`config.mk`:
```
export PLATFORM = ihp-sg13g2
export DESIGN_NAME = seg_scan_driver
export DESIGN_NICKNAME = d
export VERILOG_FILES = /design/src/rtl/seg_scan_driver.sv
export SDC_FILE = /design/constraint.sdc
export NUM_CORES = 1
export LEC_CHECK = 0
export BUFFER_PORTS_ARGS = -buffer_cell sg13g2_buf_4
export CORE_ASPECT_RATIO = 0.8
export CORE_MARGIN = 35
export CORE_UTILIZATION = 50
export CTS_CLUSTER_DIAMETER = 60
export DETAILED_ROUTE_END_ITERATION = 7
export MAX_ROUTING_LAYER = Metal4
export PLACE_DENSITY_LB_ADDON = 0.12
export SYNTH_ARGS = -nofsm -noshare
export SYNTH_HDL_FRONTEND = slang
export SYNTH_SLANG_ARGS = --single-unit
```
`constraint.sdc`:
```
create_clock -name clk -period 2.5 [get_ports clk]
set_clock_uncertainty 0.05 [all_clocks]
set_input_delay 0.25 -clock clk [delete_from_list [all_inputs] [get_ports clk]]
set_output_delay 0.25 -clock clk [all_outputs]
set_load 0.01 [all_outputs]
```
`src/rtl/seg_scan_driver.sv`:
```
// Eight-digit seven-segment scan controller with a per-slot blanking gap.
// Drives a 3-to-8 decoder for the digit commons and the shared segment bus.
module seg_scan_driver #(
  parameter int DIV   = 50000,
  parameter int BLANK = 500
) (
  input  logic        clk,
  input  logic        rst,
  input  logic        en,
  input  logic [31:0] data,
  input  logic [7:0]  digit_en,
  input  logic [7:0]  dp_in,
  output logic        A,
  output logic        B,
  output logic        C,
  output logic        G1,
  output logic        G2AN,
  output logic        G2BN,
  output logic [6:0]  SEG_N,
  output logic        DP_N,
  output logic        frame
);

  localparam int CW = (DIV > 1) ? $clog2(DIV) : 1;
  localparam logic [CW-1:0] CMAX = CW'(DIV - 1);
  localparam logic [31:0] VIS = 32'(DIV - BLANK);

  typedef enum logic {IDLE, SCAN} state_t;

  state_t        state;
  logic [CW-1:0] cnt;
  logic [CW-1:0] cnt_d;
  logic [2:0]    idx;
  logic [2:0]    idx_d;
  logic [31:0]   snap;
  logic [31:0]   snap_d;
  logic [7:0]    snap_dp;
  logic [7:0]    snap_dp_d;
  logic [7:0]    snap_en;
  logic [7:0]    snap_en_d;
  logic          load;
  logic          wrap;
  logic          vis_d;
  logic [3:0]    nib_d;

  function automatic logic [6:0] glyph(input logic [3:0] n);
    logic [6:0] g;
    g = 7'h7F;
    case (n)
      4'h0: g = 7'b1000000;
      4'h1: g = 7'b1111001;
      4'h2: g = 7'b0100100;
      4'h3: g = 7'b0110000;
      4'h4: g = 7'b0011001;
      4'h5: g = 7'b0010010;
      4'h6: g = 7'b0000010;
      4'h7: g = 7'b1111000;
      4'h8: g = 7'b0000000;
      4'h9: g = 7'b0010000;
      4'hA: g = 7'b0001000;
      4'hB: g = 7'b0000011;
      4'hC: g = 7'b1000110;
      4'hD: g = 7'b0100001;
      4'hE: g = 7'b0000110;
      4'hF: g = 7'b0001110;
      default: g = 7'h7F;
    endcase
    return g;
  endfunction

  // Outputs are computed from the post-edge position and snapshot.
  always_comb begin
    load  = 1'b0;
    wrap  = 1'b0;
    cnt_d = '0;
    idx_d = '0;
    if (state == IDLE) begin
      load = 1'b1;
    end else if (cnt == CMAX) begin
      idx_d = idx + 3'd1;
      wrap  = (idx == 3'd7);
      load  = wrap;
    end else begin
      cnt_d = cnt + 1'b1;
      idx_d = idx;
    end
    snap_d    = load ? data : snap;
    snap_dp_d = load ? dp_in : snap_dp;
    snap_en_d = load ? digit_en : snap_en;
    nib_d     = snap_d[{idx_d, 2'b00} +: 4];
    vis_d     = (32'(cnt_d) < VIS) && snap_en_d[idx_d];
  end

  always_ff @(posedge clk or posedge rst) begin
    if (rst) begin
      state     <= IDLE;
      cnt       <= '0;
      idx       <= '0;
      snap      <= '0;
      snap_dp   <= '0;
      snap_en   <= '0;
      {C, B, A} <= 3'b000;
      G1        <= 1'b0;
      G2AN      <= 1'b1;
      G2BN      <= 1'b1;
      SEG_N     <= 7'h7F;
      DP_N      <= 1'b1;
      frame     <= 1'b0;
    end else if (!en) begin
      state     <= IDLE;
      cnt       <= '0;
      idx       <= '0;
      {C, B, A} <= 3'b000;
      G1        <= 1'b0;
      G2AN      <= 1'b1;
      G2BN      <= 1'b1;
      SEG_N     <= 7'h7F;
      DP_N      <= 1'b1;
      frame     <= 1'b0;
    end else begin
      state     <= SCAN;
      cnt       <= cnt_d;
      idx       <= idx_d;
      snap      <= snap_d;
      snap_dp   <= snap_dp_d;
      snap_en   <= snap_en_d;
      {C, B, A} <= idx_d;
      G1        <= vis_d;
      G2AN      <= 1'b0;
      G2BN      <= 1'b0;
      SEG_N     <= vis_d ? glyph(nib_d) : 7'h7F;
      DP_N      <= ~(vis_d & snap_dp_d[idx_d]);
      frame     <= wrap;
    end
  end

endmodule

```
# Yosys cells after proc, flatten, opt, wreduce, memory -nomap -nowiden
# Memory sizes are Yosys's and may differ from the RTL's.
# Cells that the tools add are included.
dict set report totals {
  mem_bits_ro 112
  reg_bits 82
  latch_bits 0
  mem_bits_rw 0
  n_memories 1
  input_bits 51
  output_inout_bits 15
  elab_cells 51
}
dict set report op_classes {
  mul 0
  n_bitwise 2
  n_addsub 2
  shift 1
  div_mod_pow 0
  reduce_logical 1
  mux 26
  eq_ne 2
  magnitude_cmp 2
}
# name depth word_bits read_ports rd_clocked_by_memory_dff write_ports line
set memory_table {}
lappend memory_table {{(no name shown)} 16 7 1 0 0 49} ;# case (n)
# operator n
set op_table {}
lappend op_table {{16-bit 2-to-1 mux} 3}
lappend op_table {{32-bit 2-to-1 mux} 1}
lappend op_table {{32-bit by 6-bit indexed part select with 4-bit output} 1}
lappend op_table {{16-bit by 1-bit adder with 16-bit output (second input constant)} 1}
lappend op_table {{16-bit == test (second input constant)} 1}
lappend op_table {{16-bit < comparator (second input constant)} 1}
lappend op_table {{8-bit 2-to-1 mux} 2}
lappend op_table {{7-bit 2-to-1 mux} 2}
lappend op_table {{1-bit 2-to-1 mux} 13}
lappend op_table {{3-bit 2-to-1 mux} 3}
lappend op_table {{1-bit binary-select mux with 3-bit select} 2}
lappend op_table {{3-bit by 4-bit < comparator with 1-bit output (second input constant)} 1}
lappend op_table {{3-bit by 1-bit adder with 3-bit output (second input constant)} 1}
lappend op_table {{3-bit == test (second input constant)} 1}
lappend op_table {{1-bit AND} 1}
lappend op_table {{1-bit logical AND} 1}
lappend op_table {{1-bit NOT} 1}

# Depth between registers and ports, before layout
dict set report depth {
  depth_word 10
  ltp_mapped 14
  mapped_depth_nobuf 9
}

# Least setup slack after synthesis
# No wires, ideal clock.
dict set report synth_path {
  path_type {reg2reg}
  from {reg cnt[10]}
  to {reg SEG_N[1]}
  stages_incl_launch_ff 13
  slack_ns 0.665
  arrival_ns 1.646
  path_buffers 3
  setup_time_ns 0.139
  path_cell_list {dfrbpq_1 -> or4_1 -> nor4_1 -> buf_4 -> a21oi_1 -> a21o_1 -> buf_2 -> or4_1 -> a22oi_1 -> buf_4 -> nand2b_1 -> o21ai_1 -> a221oi_1}
}
dict set report synth_between {
  elab_chain_len 9
}
# element line
set synth_lines {}
lappend synth_lines {{start: declaration} 31} ;# logic [CW-1:0] cnt;
lappend synth_lines {{start signal: assignment} 122} ;# cnt <= cnt_d;
lappend synth_lines {{parallel branches: the longest is 7 deep, another holds memory read 16 x 7 bit} n/a}
lappend synth_lines {{7-bit 2-to-1 mux *} 131} ;# SEG_N <= vis_d ? glyph(nib_d) : 7'h7F;
lappend synth_lines {{7-bit 2-to-1 mux *} 109} ;# end else if (!en) begin
lappend synth_lines {{end signal: assignment} 131}
lappend synth_lines {{end: declaration} 19} ;# output logic [6:0] SEG_N,
# Every way passes the cells marked *. The select of a mux whose other input is x is not followed.
# A chain may end at the register's enable or synchronous reset.

# Worst setup path after layout
dict set report layout_path {
  from {reg cnt[10]}
  to {reg SEG_N[6]}
}
# Same word-level chain as after synthesis.

==> results.md <==
- Core Rows: 28
- Via-to-Cell Ratio: 6.390
- Fin crit period: 2258 ps
- Die height: 179.5 microns
- Power per cell area: 342.0 mW/mm^2
- CP Capture Type: register
- First-pass GRT wire length: 21920 microns
- Tot GR Track Use: 7.298%
- Synth Register Bits: 79
- Core ar.: 0.01443 sq mm
- Synth area leaders: dfrbpq_1 52%, mux2_1 14%, a221oi_1 2.7%, nor2_1 2.3%, a21oi_1 2.3%
- Resize count post-CTS: 0
- Gate power share: 9.7%
- CP dominant cell by count: buf_1
- Final nets: 524
- Max-Cap Viols: 0
- Synthesized net count: 431
- Final ANT Viol Nets: 0
- Full die area: 0.03712 sq mm
- Starting Density: 51.91%
- Final Cycle Share: 90.32%
- Failing checks: max-fanout violations
- Worst Hold Class: input pin to register
- Max Freq: 0.4429 GHz
- Max Transition Viols Final: 0
- Yosys top cell by area: dfrbpq_1
- Sw Share: 16.25%
- DP Area: 0.008343 sq mm
- Peak supply drop: 0.004055 V
- Crit start category: register
- Slew @ Worst Pin: 466.8 ps
- Mapped Area: 0.007490 sq mm
- Worst-Skew Late Latency: 330 ps
- Int Pwr: 2.508 mW
- CTS sink count: 79
- First-pass DRT Iterations: 4
- DR WL Metal4: 185 microns
- Syn Area/Cell: 19.71 sq um
- Seq/Total Area, Yosys: 51.67%
- Worst R2R Path Depth: 12
- Share of layout cells above drive strength 1: 19.07%
- R2R Setup Slk: 240 ps
- Tap cell count: 0
- Post-synth cell types: 35
- Pleak: 415.0 nW
- Remaining DRCs: 0
- Setup TNS: 0 ps
- Synth Warn #: 1
- Status: finished with violations
- Antenna Diode Count: 0
- Final hold slack: 54.11 ps
- Final number of hold-violating endpoints: 0
- Critical Path Fanout Max: 8
- Worst Path Arrival: 2400 ps
- Proportion of netlist area held by the largest area contributor: 51.67%
- Reg power frac: 63.2%
- Gr ovfl total: 0
- Slowest CP cell: or4_1
- Mapped Cells: 380
- Root buf cell: buf_4
- NetSw: 0.4866 mW
- Crit Path Class: register to register
- Drt total wl: 14190 microns
- WL Metal2: 6833 microns
- Drt wl/cell: 30.05 microns
- Clk buf depth: 2
- Rel. slew slack: 81.38%
- Placer congestion estimate: 0.6235
- H-tree Lvls: 4
- CTS clk-pin slew, worst paths: 40 ps
- Port bufs: 65
- Layout fillers: 727
- Crit-path cells: or4_1 -> nor4_1 -> buf_1 -> and2_1 -> a21o_1 -> buf_1 -> a21oi_1 -> a22oi_1 -> buf_1 -> nand2b_1 -> o21ai_1 -> a221oi_1
- DIE WIDTH: 206.8 microns
- Largest net degree at the start of global routing: 17
- Setup violators final: 0
- Area growth syn-to-layout: 16.91%
- WL Metal3: 7166 microns
- Finished Cell Area: 0.008756 sq mm
- Starting DRT DRC Count: 128
- HPWL Detailed: 11450 microns
- Unrepaired setup endpoints after global routing: false
- Routed vias: 3016
- Max-fanout violation count: 1
- IO Pins: 66
- Initial antenna violation count: 0
- Clock share of power: 27.1%
- CP max stage delay: 250 ps
- Hold depth: 2
- CTS tree: done
- Number of global-route vias before repair: 3345
- Clock buffer count from CTS: 17
- CP required: 2640 ps
-- state kept, by name, indices dropped and copies added, names as in the netlist --
signal,cells
A,1
B,1
C,1
DP_N,1
G1,1
G2BN,1
SEG_N,7
cnt,16
frame,1
snap,32
snap_dp,8
snap_en,8
state,1
-- per-stage QoR --
step	instances	power, mW	util, %	setup slack (ps)
floorplan	380	2.096	-	620.9
global placement	453	2.198	57.82	380.4
detailed placement	453	2.201	57.82	305.4
CTS	472	3.014	60.69	294.8
global route	472	3.095	60.69	83.25
finish	472	2.995	60.69	242.0
-- worst paths after layout --
path / startpoint / to
setup / recovery: cnt[10] / SEG_N[6]
hold / removal: data[27] / snap[27]
setup reg to reg: cnt[10] / SEG_N[6]
hold reg to reg: snap[0] / snap[0]
max in group asynchronous: rst / DP_N
min in group asynchronous: rst / state
-- critical path, delay by kind of cell, from the launching register on --
| family | cells | cell delay, ps |
|---|---|---|
| buffers and inverters | 3 | 560 |
| AO/OA/AOI/OAI | 5 | 670 |
| AND/OR/NAND/NOR | 4 | 610 |
| flip-flops | 1 | 220 |
-- synthesized netlist by cell type (all sizes together) --
cell / n
a21o: 5
a21oi: 20
a221oi: 14
a22oi: 2
and2: 8
and3: 1
and4: 1
buf: 30
dfrbpq: 79
inv: 21
mux2: 62
mux4: 3
nand2: 21
nand2b: 6
nand3: 4
nand3b: 6
nand4: 6
nor2: 25
nor2b: 13
nor3: 11
nor4: 4
o21ai: 13
or2: 1
or3: 4
or4: 4
xnor2: 9
xor2: 7
-- logic make-up (layout without fill, tap and decap cells) --
family                    after synthesis  after routing  share of synthesized area (%)
and+or+nand+nor                       115            115                          14.24
DFF                                    79             79                          51.67
muxes                                  65             65                          16.62
AOI/OAI and AO/OA                      54             54                          7.921
buffers and inverters                  51            143                          6.444
xor gates and xnor gates               16             16                          3.101
-- power groups by stage --
stage	Sequential, mW	Combinational (mW)	Clock [mW]
2_1_floorplan	1.89	0.202	0
3_3_place_gp	1.91	0.290	0
3_5_place_dp	1.91	0.293	0
4_1_cts	1.89	0.295	0.826
5_1_grt	1.90	0.319	0.875
6_report	1.89	0.291	0.812
-- routing by layer --
metal | global-route usage [%] | share of wire (%) | vias up
Metal2 | 11.59 | 48 | 1403
Metal5 | - | 0 | -
Metal3 | 9.639 | 51 | 36
Metal1 | - | - | 1577
Metal4 | 0 | 1.3 | 0
-- layout make-up --
cell class | count | area (sq um) | area share (%)
Inverter | 21 | 114.3 | 1.305
Multi-Input combinational cell | 250 | 3137 | 35.83
Timing Repair Buffer | 104 | 1237 | 14.13
Clock buffer | 17 | 391.9 | 4.476
Sequential cell | 79 | 3870 | 44.20
Clock inverter | 1 | 5.443 | 0.06216
-- repair_timing --
action	4_1_cts	5_1_grt
endpoints found under the hold margin	2	0
hold buffers	1	0
setup buffers	0	0
-- placed cells by master, fill, tap and decap left out, types with 5 or more instances in the layout --
cell,instances
nand3b_1,6
and2_1,8
nor2b_1,13
nor2_1,24
a21oi_1,19
buf_1,37
mux2_1,59
xnor2_1,9
o21ai_1,13
nand4_1,6
inv_1,22
a221oi_1,14
dfrbpq_1,79
buf_4,66
buf_8,16
nand2_1,21
xor2_1,7
a21o_1,5
nor3_1,10
nand2b_1,6
(Power assumes the default switching activity.)
